### src/rtl/cordic_iterative_dual_if.sv
// Sample-in / result-out bus of the iterative CORDIC engine.
// The engine is the slave and the sample source/consumer side is the master.
interface cordic_iterative_dual_if #(
    parameter int unsigned W = 8
);
    logic signed [W-1:0] x_i;
    logic signed [W-1:0] y_i;
    logic signed [W-1:0] z_i;
    logic                mode_i;
    logic                in_valid_i;
    logic                in_ready_o;
    logic signed [W-1:0] x_o;
    logic signed [W-1:0] y_o;
    logic signed [W-1:0] z_o;
    logic                out_valid_o;
    logic                out_ready_i;

    modport master (
        output x_i, y_i, z_i, mode_i, in_valid_i, out_ready_i,
        input  in_ready_o, x_o, y_o, z_o, out_valid_o
    );

    modport slave (
        input  x_i, y_i, z_i, mode_i, in_valid_i, out_ready_i,
        output in_ready_o, x_o, y_o, z_o, out_valid_o
    );
endinterface

### src/rtl/cordic_iterative_dual.sv
// Iterative rotation/vectoring CORDIC: one shared micro-rotation per clock,
// guard-bit internal datapath with saturating registered outputs.
module cordic_iterative_dual #(
    parameter int unsigned N_FRAC     = 7,
    parameter int unsigned ITERATIONS = 6,
    parameter int unsigned GUARD      = 2
) (
    input  logic                    clk_i,
    input  logic                    rst_i,
    cordic_iterative_dual_if.slave  bus
);
    localparam int unsigned W  = N_FRAC + 1;
    localparam int unsigned WI = W + GUARD;
    localparam int unsigned CW = (ITERATIONS > 1) ? $clog2(ITERATIONS) : 1;

    if (N_FRAC < 3 || N_FRAC > 16 || ITERATIONS == 0 || ITERATIONS > 16) begin : g_bad_param
        $error("cordic_iterative_dual: N_FRAC must be 3..16 and ITERATIONS 1..16");
    end

    localparam logic signed [WI-1:0] SAT_HI = WI'((1 << N_FRAC) - 1);
    localparam logic signed [WI-1:0] SAT_LO = ~SAT_HI;

    typedef enum logic [1:0] {
        S_IDLE = 2'd0,
        S_CALC = 2'd1,
        S_DONE = 2'd2
    } state_e;

    state_e                state_q;
    logic [CW-1:0]         cnt_q;
    logic signed [WI-1:0]  x_q, y_q, z_q;
    logic                  mode_q;
    logic                  out_valid_q;
    logic signed [W-1:0]   x_o_q, y_o_q, z_o_q;

    logic signed [WI-1:0]  x_d, y_d, z_d;
    logic signed [WI-1:0]  x_sh, y_sh, atan_c;
    logic                  d_pos;

    // atan(2^-i) in units of pi, 16-bit reference scaled down by truncation
    function automatic logic signed [WI-1:0] atan_lut(input logic [3:0] idx);
        logic [16:0] l;
        case (idx)
            4'd0:    l = 17'd16384;
            4'd1:    l = 17'd9672;
            4'd2:    l = 17'd5110;
            4'd3:    l = 17'd2594;
            4'd4:    l = 17'd1302;
            4'd5:    l = 17'd652;
            4'd6:    l = 17'd326;
            4'd7:    l = 17'd163;
            4'd8:    l = 17'd81;
            4'd9:    l = 17'd41;
            4'd10:   l = 17'd20;
            4'd11:   l = 17'd10;
            4'd12:   l = 17'd5;
            4'd13:   l = 17'd3;
            default: l = 17'd1;
        endcase
        return $signed(WI'(l >> (16 - N_FRAC)));
    endfunction

    function automatic logic signed [W-1:0] sat(input logic signed [WI-1:0] v);
        if (v > SAT_HI) begin
            return W'(SAT_HI);
        end else if (v < SAT_LO) begin
            return W'(SAT_LO);
        end
        return W'(v);
    endfunction

    // One micro-rotation on the working registers
    always_comb begin
        x_sh   = x_q >>> cnt_q;
        y_sh   = y_q >>> cnt_q;
        atan_c = atan_lut(4'(cnt_q));
        d_pos  = mode_q ? y_q[WI-1] : ~z_q[WI-1];
        x_d    = x_q;
        y_d    = y_q;
        z_d    = z_q;
        if (d_pos) begin
            x_d = x_q - y_sh;
            y_d = y_q + x_sh;
            z_d = z_q - atan_c;
        end else begin
            x_d = x_q + y_sh;
            y_d = y_q - x_sh;
            z_d = z_q + atan_c;
        end
    end

    always_ff @(posedge clk_i) begin
        if (rst_i) begin
            state_q     <= S_IDLE;
            cnt_q       <= '0;
            x_q         <= '0;
            y_q         <= '0;
            z_q         <= '0;
            mode_q      <= 1'b0;
            out_valid_q <= 1'b0;
            x_o_q       <= '0;
            y_o_q       <= '0;
            z_o_q       <= '0;
        end else begin
            case (state_q)
                S_IDLE: begin
                    if (bus.in_valid_i) begin
                        x_q     <= WI'($signed(bus.x_i));
                        y_q     <= WI'($signed(bus.y_i));
                        z_q     <= WI'($signed(bus.z_i));
                        mode_q  <= bus.mode_i;
                        cnt_q   <= '0;
                        state_q <= S_CALC;
                    end
                end
                S_CALC: begin
                    x_q <= x_d;
                    y_q <= y_d;
                    z_q <= z_d;
                    if (cnt_q == CW'(ITERATIONS - 1)) begin
                        state_q     <= S_DONE;
                        out_valid_q <= 1'b1;
                        x_o_q       <= sat(x_d);
                        y_o_q       <= sat(y_d);
                        z_o_q       <= sat(z_d);
                    end else begin
                        cnt_q <= cnt_q + CW'(1);
                    end
                end
                S_DONE: begin
                    if (bus.out_ready_i) begin
                        out_valid_q <= 1'b0;
                        state_q     <= S_IDLE;
                    end
                end
                default: begin
                    state_q     <= S_IDLE;
                    out_valid_q <= 1'b0;
                end
            endcase
        end
    end

    assign bus.in_ready_o  = (state_q == S_IDLE) && !rst_i;
    assign bus.out_valid_o = out_valid_q;
    assign bus.x_o         = x_o_q;
    assign bus.y_o         = y_o_q;
    assign bus.z_o         = z_o_q;
endmodule

### src/flat_wrapper.sv
// flat-port wrapper written by rule: the top's interface ports become plain ports
module cordic_iterative_dual_flat 
#(
    parameter int unsigned N_FRAC     = 7,
    parameter int unsigned ITERATIONS = 6,
    parameter int unsigned GUARD      = 2
)
  (clk_i, rst_i, bus_x_i, bus_y_i, bus_z_i, bus_mode_i, bus_in_valid_i, bus_out_ready_i, bus_in_ready_o, bus_x_o, bus_y_o, bus_z_o, bus_out_valid_o);
  cordic_iterative_dual_if #(.W((7) + 1)) bus_i ();
  input  logic clk_i;
  input  logic rst_i;
  input wire logic [$bits(bus_i.x_i)-1:0] bus_x_i;
  input wire logic [$bits(bus_i.y_i)-1:0] bus_y_i;
  input wire logic [$bits(bus_i.z_i)-1:0] bus_z_i;
  input wire logic [$bits(bus_i.mode_i)-1:0] bus_mode_i;
  input wire logic [$bits(bus_i.in_valid_i)-1:0] bus_in_valid_i;
  input wire logic [$bits(bus_i.out_ready_i)-1:0] bus_out_ready_i;
  output wire logic [$bits(bus_i.in_ready_o)-1:0] bus_in_ready_o;
  output wire logic [$bits(bus_i.x_o)-1:0] bus_x_o;
  output wire logic [$bits(bus_i.y_o)-1:0] bus_y_o;
  output wire logic [$bits(bus_i.z_o)-1:0] bus_z_o;
  output wire logic [$bits(bus_i.out_valid_o)-1:0] bus_out_valid_o;
  assign bus_i.x_i = bus_x_i;
  assign bus_i.y_i = bus_y_i;
  assign bus_i.z_i = bus_z_i;
  assign bus_i.mode_i = bus_mode_i;
  assign bus_i.in_valid_i = bus_in_valid_i;
  assign bus_i.out_ready_i = bus_out_ready_i;
  assign bus_in_ready_o = bus_i.in_ready_o;
  assign bus_x_o = bus_i.x_o;
  assign bus_y_o = bus_i.y_o;
  assign bus_z_o = bus_i.z_o;
  assign bus_out_valid_o = bus_i.out_valid_o;
  cordic_iterative_dual #(.N_FRAC(N_FRAC), .ITERATIONS(ITERATIONS), .GUARD(GUARD)) u_core (.clk_i(clk_i), .rst_i(rst_i), .bus(bus_i));
endmodule
### config.mk
export PLATFORM = ihp-sg13g2
export DESIGN_NAME = cordic_iterative_dual_flat
export DESIGN_NICKNAME = d
export VERILOG_FILES = /design/src/rtl/cordic_iterative_dual_if.sv /design/src/rtl/cordic_iterative_dual.sv /design/src/flat_wrapper.sv
export SDC_FILE = /design/constraint.sdc
export NUM_CORES = 1
export LEC_CHECK = 0
export BUFFER_PORTS_ARGS = -buffer_cell sg13g2_buf_2
export CAP_MARGIN = 15
export CORE_ASPECT_RATIO = 1.75
export CORE_MARGIN = 18
export CORE_UTILIZATION = 55
export DETAILED_ROUTE_END_ITERATION = 8
export MAX_ROUTING_LAYER = Metal4
export PLACE_DENSITY_LB_ADDON = 0.1
export SLEW_MARGIN = 20
export SYNTH_ARGS = -nofsm -noshare
export SYNTH_HDL_FRONTEND = slang
export SYNTH_SLANG_ARGS = --single-unit
### constraint.sdc
create_clock -name clk_i -period 5.4 [get_ports clk_i]
set_clock_uncertainty 0.15 [all_clocks]
set_input_delay 0.81 -clock clk_i [delete_from_list [all_inputs] [get_ports clk_i]]
set_output_delay 0.81 -clock clk_i [all_outputs]
set_load 0.02 [all_outputs]
==> summary.txt, run 1 <==
Run status
  – Run status: complete, but fails checks
  – Failing checks: fanout limit

Setup path
  – Worst EP required: 5.40 ns
  – WS Path Type: flop to flop
  – Crit path max-delay family: compound AO/OA/AOI/OAI gates
  – Critical Path Max Stage Delay: 0.47 ns
  – Type of origin of the critical path: flop
  – Buf/Inv on CP: 2
  – Crit path max-delay cell type: o21ai_1
  – Worst Path Arrival: 3.58 ns
  – Crit-path cells: buf_1, buf_1, mux2_2, mux2_1, nand2b_1, a221oi_1, and3_2, nor3_1, o21ai_1, nand4_1, nand2b_1, a21oi_1, nor3_1, o21ai_1, a21oi_2
  – Crit-path max FO: 8
  – CP Capture Type: flop

Yosys
  – #FFs+latches synth: 67
  – Primary FF master, synth: dfrbpq_1
  – Synthesized area per cell: 13.03 um^2
  – Synth warn: 1
  – Syn Std Cell Area: 12050 um^2
  – Post-synth top cells: nor2_1 (106), a21oi_1 (103), nand2_1 (93)
  – Synth area leader: dfrbpq_1
  – Unique masters post-synth: 41
  – Share of the synthesized area in the top cell type: 27.23%
  – Sequential fraction of the synthesis area: 27.23%
  – Area contributors post-synth: dfrbpq_1 (27%), a21oi_1 (7.8%), o21ai_1 (6.6%)
  – Cell with the most instances after synthesis: nor2_1
  – Post-Synthesis Cells: 925

Floorplanning
  – Die Span X: 147.9 um
  – Row cnt: 51
  – Initial Util: 56.14%
  – Core area: 21470 um^2
  – Chip height: 231.8 um
  – Io pins: 55
  – Die area: 34290 um^2
  – Tapcell Cnt: 0

CTS
  – Clock root buffer: buf_8
  – Worst-path clk slew: 0.03 ns
  – Clock Latency Late Sink: 0.30 ns
  – H-tree levels: 4
  – TritonCTS clock tree: done
  – Postcts setup bufs: 0
  – Clock Path Buffers: 2
  – Clock sinks: 67
  – Hold buffer count at CTS: 0
  – PostCTS Resize Cnt: 0
  – CTS Buf Count: 17

Detailed routing
  – ANT nets after route: 0
  – Final wirelength: 26870 um
  – First drt pass iteration count: 4
  – WL per Instance: 25.40 um
  – # DRC: 0
  – Drt via density: 6.429
  – Via Count: 6802
  – Initial DRC Count: 501

Place
  – Placed cells: 1028
  – Gpl congestion: 0.6612
  – Place WS: 1.872 ns
  – Port buffer count: 54
  – Hpwl dp: 21390 um

Global route
  – Grt total ovfl: 0
  – Largest net degree at the start of global routing: 17
  – Vias in the first global route: 6395
  – Antenna violations before repair: 0
  – Global-route wire length before repair: 41830 um
  – Total track usage: 14.81%

STA
  – Crit path time final: 3.577 ns
  – Hold Vio Cnt, Final: 0
  – Pins over their fanout limit: 1
  – Final period utilization: 66.25%
  – Final worst setup slack: 1.823 ns
  – Slew Limit Fails: 0
  – Achievable Freq: 279.5 MHz
  – Slew headroom: 70.89%
  – Endpoints failing setup: 0
  – Worst slew pin tran: 0.7299 ns
  – Unrepaired setup endpoints after global routing: no
  – Sum Neg Setup Slack: 0 ns

Flow run
  – Max-Cap Viols: 0

Layout
  – Filler instances: 1266
  – Seq. cell area: 3282 um^2
  – ANT cells: 0
  – Fin nets: 1076
  – Layout cell share with drive strength beyond 1: 8.790%
  – Area Growth Syn to Fin: 11.92%
  – Multi-input logic area: 7737 um^2
  – Final Non-Filler Cells: 1058

Hold path
  – Worst min-delay path class: flop to flop

Pwr
  – Leak: 0.5446 uW
  – VDD IR max: 1.165 mV
  – Power per Cell Area: 163.7 nW/um^2
  – Total power: 2208 uW
## kinds of logic after synthesis
group	count (synthesis)	synth area share, %
mux	44	8.491
other cells	1	0.06022
xor+xnor	63	7.587
flops	67	27.23
simple gates	386	27.85
compound gates	247	20.26
buf+inv	117	8.521
## cell type report
class / instances / share of cell area (%)
clock buffers: 17 / 5.555
clock inverters: 13 / 0.5245
inverters: 29 / 1.184
multi-input cells: 740 / 57.35
flip-flops and latches: 67 / 24.33
tie cells: 67 / 3.605
repair buffers: 125 / 7.451
## path summary, 6_finish.rpt
check | start | endpoint | slack (ns) | cells after the start
worst max register to register | u_core.cnt_q[1] | u_core.bus.y_o[3] | 1.82 | 15
worst max-delay path | u_core.cnt_q[1] | u_core.bus.y_o[3] | 1.82 | 15
worst min register to register | u_core.cnt_q[1] | u_core.atan_c[4] | 0.14 | 1
worst min-delay path | u_core.cnt_q[1] | u_core.atan_c[4] | 0.14 | 1
## flip-flops by register name, indices dropped and copies added, names as in the netlist
register and cells:
u_core.atan_c 6, u_core.z_q 10, u_core.bus.out_valid_o 1, u_core.bus.y_o 8
u_core.mode_q 1, u_core.y_q 10, u_core.state_q 2, u_core.bus.x_o 8
u_core.x_q 10, u_core.cnt_q 3, u_core.bus.z_o 8
## per-stage QoR
step | hold WS, ns | area (um^2) | util, %
2_1_floorplan | 0.1357 | 12530 | -
3_3_place_gp | 0.1280 | 12670 | 59.02
3_5_place_dp | 0.1348 | 12670 | 59.02
4_1_cts | 0.1398 | 13490 | 62.84
5_1_grt | 0.1621 | 13490 | 62.84
6_report | 0.1370 | 13490 | 62.84
## cell usage in the layout, fill, tap and decap left out
cell / n
nand2_2: 1
mux2_1: 30
nand2_1: 93
inv_2: 1
nor4_2: 1
nor3_1: 39
nand3_1: 27
a21oi_1: 103
and4_2: 1
nor4_1: 12
buf_16: 16
dfrbpq_1: 67
a21o_1: 21
and3_2: 3
xor2_1: 13
or4_1: 8
nor2_1: 106
tiehi: 67
nand4_1: 15
a22oi_1: 18
buf_1: 71
or2_1: 9
nor2b_1: 11
a21oi_2: 9
nand3b_1: 4
and2_1: 21
inv_1: 41
a221oi_1: 8
or3_1: 8
mux4_1: 11
xnor2_1: 50
and3_1: 7
nor3_2: 2
buf_8: 1
buf_2: 54
mux2_2: 3
nand2b_1: 16
nor2_2: 1
and4_1: 1
o21ai_1: 88
## power breakdown
| group | switching (uW) | total [uW] | internal, uW |
|---|---|---|---|
| Sequential | 36.4 | 757 | 721 |
| Combinational | 490 | 805 | 315 |
| Clock | 196 | 646 | 450 |
## metal layers
layer / wire, um / part of all wire, % / GRT usage, % / vias to the layer above
Metal4: 1720 / 6.4 / 0.8559 / 0
Metal3: 10050 / 37 / 14.16 / 251
Metal5: 0 / 0 / - / -
Metal2: 15100 / 56 / 29.59 / 3093
Metal1: - / - / - / 3458
(Power assumes the default switching activity.)
==> run 2, diff against run 1 <==
==> constraint.sdc (replaced) <==
create_clock -name clk_i -period 2.9 [get_ports clk_i]
set_clock_uncertainty 0.15 [all_clocks]
set_input_delay 0.435 -clock clk_i [delete_from_list [all_inputs] [get_ports clk_i]]
set_output_delay 0.435 -clock clk_i [all_outputs]
set_load 0.02 [all_outputs]
==> run 2 against run 1 <==
The flow still finishes with violations (fanout limit). Fmax up 29%. Global-route usage increased by 0.53 points. Highest routed layer unchanged. Worst hold slack improved by 0.023 ns. Combinational power is 100% higher. Largest cell class unchanged.
==> summary.txt, run 2 (synthesis gave the netlist of run 1 again) <==
Pwr
  – Combinational cell fraction of total power: 38.6%
  – Seq pwr share: 33.0%
  – Pint: 2861 uW
  – Switch Pwr: 1404 uW
  – VDD IR max: 6.308 mV
  – Sw Share: 32.91%
  – Clk pwr share: 28.5%
  – Power per Cell Area: 303.4 nW/um^2
  – Leak: 0.5273 uW

CTS
  – Hold buffer count at CTS: 0
  – Worst-path clk slew: 0.03 ns
  – CTS Buf Count: 17
  – Clock sinks: 67
  – TritonCTS clock tree: done
  – Clock root buffer: buf_8
  – Clock Latency Late Sink: 0.30 ns
  – Clock Path Buffers: 2
  – H-tree levels: 4

Global route
  – GRT Max-Usage Layer: Metal2
  – Metal3 Use GR: 14.32%
  – Total track usage: 15.34%
  – Global-route wire length before repair: 43130 um
  – Grt Metal4 use: 0.7638%
  – Grt total ovfl: 0
  – GR Util Metal2: 31.24%
  – Antenna violations before repair: 0
  – Vias in the first global route: 6574
  – Largest net degree at the start of global routing: 17

Detailed routing
  – Drt via density: 6.374
  – First drt pass iteration count: 5
  – Initial DRC Count: 505
  – ANT nets after route: 0
  – Final wirelength: 27840 um
  – # DRC: 0
  – WL per Instance: 25.06 um
  – Via Count: 7081

Run status
  – Run status: complete, but fails checks
  – Failing checks: fanout limit

Hold path
  – Worst min-delay path class: flop to flop

STA
  – Slew Limit Fails: 0
  – Unrepaired setup endpoints after global routing: yes
  – Final period utilization: 95.95%
  – Slew headroom: 73.30%
  – Pins over their fanout limit: 1
  – Endpoints failing setup: 0
  – Achievable Freq: 359.4 MHz
  – Crit path time final: 2.782 ns
  – Hold Vio Cnt, Final: 0
  – Sum Neg Setup Slack: 0 ns
  – Hold WS: 0.1595 ns
  – Worst slew pin tran: 0.6694 ns

Layout
  – Area Growth Syn to Fin: 16.62%
  – Most frequent cells in the layout: nor2_1 (106), a21oi_1 (99), buf_1 (98)
  – Most common cell after layout, fill and taps aside: nor2_1
  – Layout cell share with drive strength beyond 1: 12.06%
  – Fin nets: 1129
  – Largest registers: u_core.x_q: 10 flops, u_core.y_q: 10 flops, u_core.z_q: 10 flops
  – ANT cells: 0

Setup path
  – Crit-path max FO: 8
  – Worst Path Arrival: 2.81 ns
  – Type of origin of the critical path: flop
  – Crit path max-delay cell type: or4_1
  – Worst EP required: 2.93 ns
  – WS Path Type: flop to flop
  – Critical Path Max Stage Delay: 0.26 ns
  – Crit-path cells: buf_8, mux4_1, or3_1, a21o_2, nor2_2, mux2_1, nand4_1, buf_2, nor4_2, nor4_1, buf_2, buf_1, nor3_1, nor4_1, or4_1, a21oi_1, nor2_1
  – CP Capture Type: flop

Place
  – Gpl congestion: 0.6329
  – Hpwl dp: 21790 um
  – Port buffer count: 54

Floorplanning
  – Tapcell Cnt: 0
  – Io pins: 55
  – Chip height: 231.8 um
  – Die area: 34290 um^2
  – Initial Util: 56.14%
  – Die Span X: 147.9 um
  – Row cnt: 51
  – Core area: 21470 um^2

Flow run
  – Max-Cap Viols: 0
[run 2: power groups by stage]
stage | registers, uW | logic [uW] | clock network (uW)
final | 1410 | 1650 | 1210
after global routing | 1410 | 1810 | 1280
after CTS | 1400 | 1540 | 1230
after detailed placement | 1420 | 1520 | 0
after global placement | 1410 | 1520 | 0
after floorplan | 1370 | 1250 | 0
[run 2: final cells by class]
cell class | instances | area [um^2]
clock inverter | 13 | 70.76
tie | 67 | 486.3
clock buffer | 17 | 749.3
fill | 1186 | 7412
multi-input combinational | 740 | 7811
sequential | 67 | 3286
timing repair buffer | 178 | 1493
inverter | 29 | 159.7
[run 2: path summary, 6_finish.rpt]
| check | start | depth (start not counted) | slack, ns | endpoint |
|---|---|---|---|---|
| worst max-delay path | u_core.cnt_q[0] | 17 | 0.12 | u_core.bus.x_o[5] |
| worst min-delay path | u_core.bus.z_o[7] | 2 | 0.16 | u_core.bus.z_o[7] |
| worst max register to register | u_core.cnt_q[0] | 17 | 0.12 | u_core.bus.x_o[5] |
| worst min register to register | u_core.bus.z_o[7] | 2 | 0.16 | u_core.bus.z_o[7] |
[run 2: repair_timing]
| action | in CTS | in global routing |
|---|---|---|
| gates resized for setup | 1 | 31 |
| endpoints found under the hold margin | 0 | 0 |
| setup buffers | 0 | 21 |
| setup endpoints to repair | 7 | 22 |
| cloned | 0 | 0 |
| pin swaps | 0 | 15 |
[run 2: worst max-delay path: cells and delay by family, from the launching register on]
family / cells / cell delay [ns]
flops: 1 / 0.21
simple gates: 9 / 1.15
mux: 2 / 0.38
buf+inv: 4 / 0.47
compound gates: 2 / 0.32
[run 2: per-layer routing]
metal / up-vias / wire [um]
Metal4: 0 / 2288
Metal3: 341 / 10330
Metal2: 3169 / 15230
Metal5: - / 0
Metal1: 3571 / -
[run 2: through the flow]
stage | util [%] | total power (uW) | setup WS [ns] | cells | area (um^2)
floorplan | - | 2614 | 0.3359 | 991 | 12530
global placement | 60.32 | 2933 | 0.01950 | 1060 | 12950
detailed placement | 60.32 | 2937 | 0.01218 | 1060 | 12950
CTS | 64.15 | 4177 | 0.02214 | 1090 | 13770
global route | 65.48 | 4496 | -0.02483 | 1111 | 14060
finish | 65.48 | 4265 | 0.1176 | 1111 | 14060
==> run 3, diff against run 2 <==
--- a/config.mk
+++ b/config.mk
@@ -5,6 +5,7 @@
 export SDC_FILE = /design/constraint.sdc
 export NUM_CORES = 1
 export LEC_CHECK = 0
+export ABC_AREA = 1
 export BUFFER_PORTS_ARGS = -buffer_cell sg13g2_buf_2
 export CAP_MARGIN = 15
 export CORE_ASPECT_RATIO = 1.75
==> run 3 against run 2 <==
The flow still finishes with violations (fanout limit). Power down 10%. Via count decreased by 24%. Wire length shrank 27%. Non-clock buffer count down 63. Critical path type unchanged. Critical endpoint is now u_core.bus.y_o[1]. Largest power group is now registers.
==> summary.txt, run 3 <==
Layout
  – Largest registers: u_core.x_q: 10 flops, u_core.y_q: 10 flops, u_core.z_q: 10 flops
  – Most frequent cells in the layout: nand2_1 (183), a21oi_1 (84), o21ai_1 (70)
  – Most common cell after layout, fill and taps aside: nand2_1
  – ANT cells: 0
  – Area Growth Syn to Fin: 18.91%
  – Fin nets: 948
  – Layout cell share with drive strength beyond 1: 12.47%

Setup path
  – Crit path max-delay cell type: dfrbpq_2
  – Cell mode on critical path: nand2_1
  – Worst EP required: 2.92 ns
  – Critical Path Max Stage Delay: 0.25 ns
  – CP Capture Type: flop
  – Critical R2R Launch: u_core.cnt_q[0]
  – Crit-path cells: buf_2, buf_1, nand2_1, nand3_1, nand2_1, nand2_2, nand2_2, nor2_1, nand2_1, a21oi_1, a21oi_1, o21ai_1, nand2_1, nand3_1, nand3_1, nand3_1, nand3_1, nand3_1, nand2_1, nand2_1, nand2_1, a21oi_2, a21oi_1
  – Worst Path Arrival: 2.68 ns
  – WS Path Type: flop to flop
  – Type of origin of the critical path: flop
  – Reg2reg setup slack: 0.23 ns
  – Worst reg2reg endpoint: u_core.bus.y_o[1]
  – Reg2Reg Depth: 23
  – Crit-path max FO: 8

Yosys
  – Cell with the most instances after synthesis: nand2_1
  – Synth warn: 1
  – Unique masters post-synth: 32
  – Post-synth top cells: nand2_1 (183), a21oi_1 (84), o21ai_1 (70)
  – #FFs+latches synth: 67
  – Sequential fraction of the synthesis area: 34.52%
  – Area contributors post-synth: dfrbpq_1 (35%), nand2_1 (14%), a21oi_1 (8.0%)
  – Synthesized area per cell: 12.59 um^2
  – Syn Std Cell Area: 9507 um^2
  – Synth area leader: dfrbpq_1
  – Primary FF master, synth: dfrbpq_1
  – Post-Synthesis Cells: 755
  – Share of the synthesized area in the top cell type: 34.52%

Global route
  – Largest net degree at the start of global routing: 17
  – Grt total ovfl: 0
  – Global-route wire length before repair: 31800 um
  – Antenna violations before repair: 0
  – Total track usage: 13.62%
  – Vias in the first global route: 5121

STA
  – Slew Limit Fails: 0
  – Slew headroom: 84.90%
  – Crit path time final: 2.668 ns
  – Sum Neg Setup Slack: 0 ns
  – Final period utilization: 92.01%
  – Worst slew pin tran: 0.3786 ns
  – Final worst setup slack: 0.2316 ns
  – Hold Vio Cnt, Final: 0
  – Endpoints failing setup: 0
  – Pins over their fanout limit: 1
  – Achievable Freq: 374.8 MHz
  – Hold WS: 0.1597 ns

Detailed routing
  – Wl on Metal2: 10960 um
  – DR WL Metal3: 8111 um
  – Via Count: 5359
  – Initial DRC Count: 331
  – DR WL Metal4: 1234 um
  – Final wirelength: 20300 um
  – First drt pass iteration count: 4
  – ANT nets after route: 0
  – # DRC: 0
  – WL per Instance: 21.83 um
  – Drt via density: 5.762

Hold path
  – Worst min-delay path class: flop to flop
  – Worst Hold Endpoint: u_core.bus.z_o[7]
  – Worst Hold Depth: 2
  – Min-delay src: u_core.bus.z_o[7]

Floorplanning
  – Chip height: 209.9 um
  – Row cnt: 45
  – Io pins: 55
  – Core area: 16820 um^2
  – Tapcell Cnt: 0
  – Die area: 28420 um^2
  – Die Span X: 135.4 um
  – Initial Util: 56.53%

Pwr
  – Leak: 0.3952 uW
  – Power per Cell Area: 337.8 nW/um^2
  – Total power: 3819 uW
  – VDD IR max: 3.149 mV

Place
  – Port buffer count: 54
  – Place WS: 0.1821 ns
  – Hpwl dp: 16380 um
  – Gpl congestion: 0.6154

CTS
  – Clock Latency Late Sink: 0.30 ns
  – Hold buffer count at CTS: 0
  – Clock root buffer: buf_8
  – H-tree levels: 4
  – TritonCTS clock tree: done
  – Clock Path Buffers: 2
  – Worst-path clk slew: 0.03 ns
  – CTS Buf Count: 17
  – Clock sinks: 67

Flow run
  – Max-Cap Viols: 0

Run status
  – Failing checks: fanout limit
  – Run status: complete, but fails checks
==> run 3: cell types whose count changed in the layout (fill, tap and decap cells not counted), moves of 15 or more <==
| cell | previous run | this run |
|---|---|---|
| inv_1 | 41 | 69 |
| nand2_2 | 2 | 23 |
| nand3_1 | 27 | 54 |
| nor2_1 | 106 | 45 |
| nor3_1 | 38 | 8 |
| nand4_1 | 15 | 0 |
| and2_1 | 20 | 0 |
| nand2_1 | 92 | 183 |
| buf_1 | 98 | 55 |
| o21ai_1 | 88 | 70 |
| a21oi_1 | 99 | 84 |
| xnor2_1 | 50 | 28 |
| mux2_1 | 29 | 0 |
==> run 3: worst max path at each step <==
stage,slack (ns),start,cells after the start,to
6_report,0.23,u_core.cnt_q[0],23,u_core.bus.y_o[1]
5_1_grt,-0.03,u_core.cnt_q[1],26,u_core.x_q[3]
4_1_cts,0.18,u_core.cnt_q[0],23,u_core.bus.y_o[6]
3_5_place_dp,0.18,u_core.cnt_q[0],23,u_core.bus.y_o[1]
3_3_place_gp,0.25,u_core.cnt_q[0],23,u_core.bus.y_o[2]
2_1_floorplan,0.63,u_core.cnt_q[0],24,u_core.bus.x_o[0]
==> run 3: cell type report <==
class / instances / area, um^2
Clock inverter: 13 / 70.76
Tie cell: 67 / 486.3
Multi-Input combinational cell: 591 / 5418
Clock buffer: 17 / 749.3
Sequential cell: 67 / 3284
Fill cell: 931 / 5514
Inverter: 60 / 348.4
Timing Repair Buffer: 115 / 948.9
==> run 3: stage by stage <==
stage | util [%] | cell area [um^2] | cells
after detailed placement | 61.64 | 10370 | 886
after CTS | 66.52 | 11190 | 916
after global placement | 61.64 | 10370 | 886
after floorplan | - | 9986 | 821
final | 67.22 | 11310 | 930
after global routing | 67.22 | 11310 | 930
==> run 3: where the power goes <==
| group | internal, uW | switching, uW | total [uW] |
|---|---|---|---|
| sequential | 1340 | 51.8 | 1390 |
| combinational | 471 | 772 | 1240 |
| clock | 838 | 349 | 1190 |
==> run 3: routing by layer <==
layer | GRT usage [%] | vias up | share of wire (%)
Metal5 | - | - | 0
Metal4 | 0.4920 | 0 | 6.1
Metal3 | 14.19 | 184 | 40
Metal2 | 26.03 | 2388 | 54
Metal1 | - | 2787 | -
==> run 3: logic make-up after synthesis <==
group                     after synthesis  share of synthesized area [%]
buffers and inverters                  96                          8.416
DFF                                    67                          34.52
other                                   1                        0.07634
AOI/OAI and AO/OA                     180                          18.24
xor gates and xnor gates               50                          7.634
and+or+nand+nor                       361                          31.11
==> run 3: repair_timing <==
action                                  in CTS  in global routing
endpoints found under the setup margin       0                 21
setup buffers                                0                 14
gates resized for setup                      0                  7
==> run 3: critical path, delay by kind of cell (launching register included) <==
kind | cells | cell delay [ns]
simple gates | 16 | 1.27
compound gates | 5 | 0.60
flops | 1 | 0.25
buf+inv | 2 | 0.25
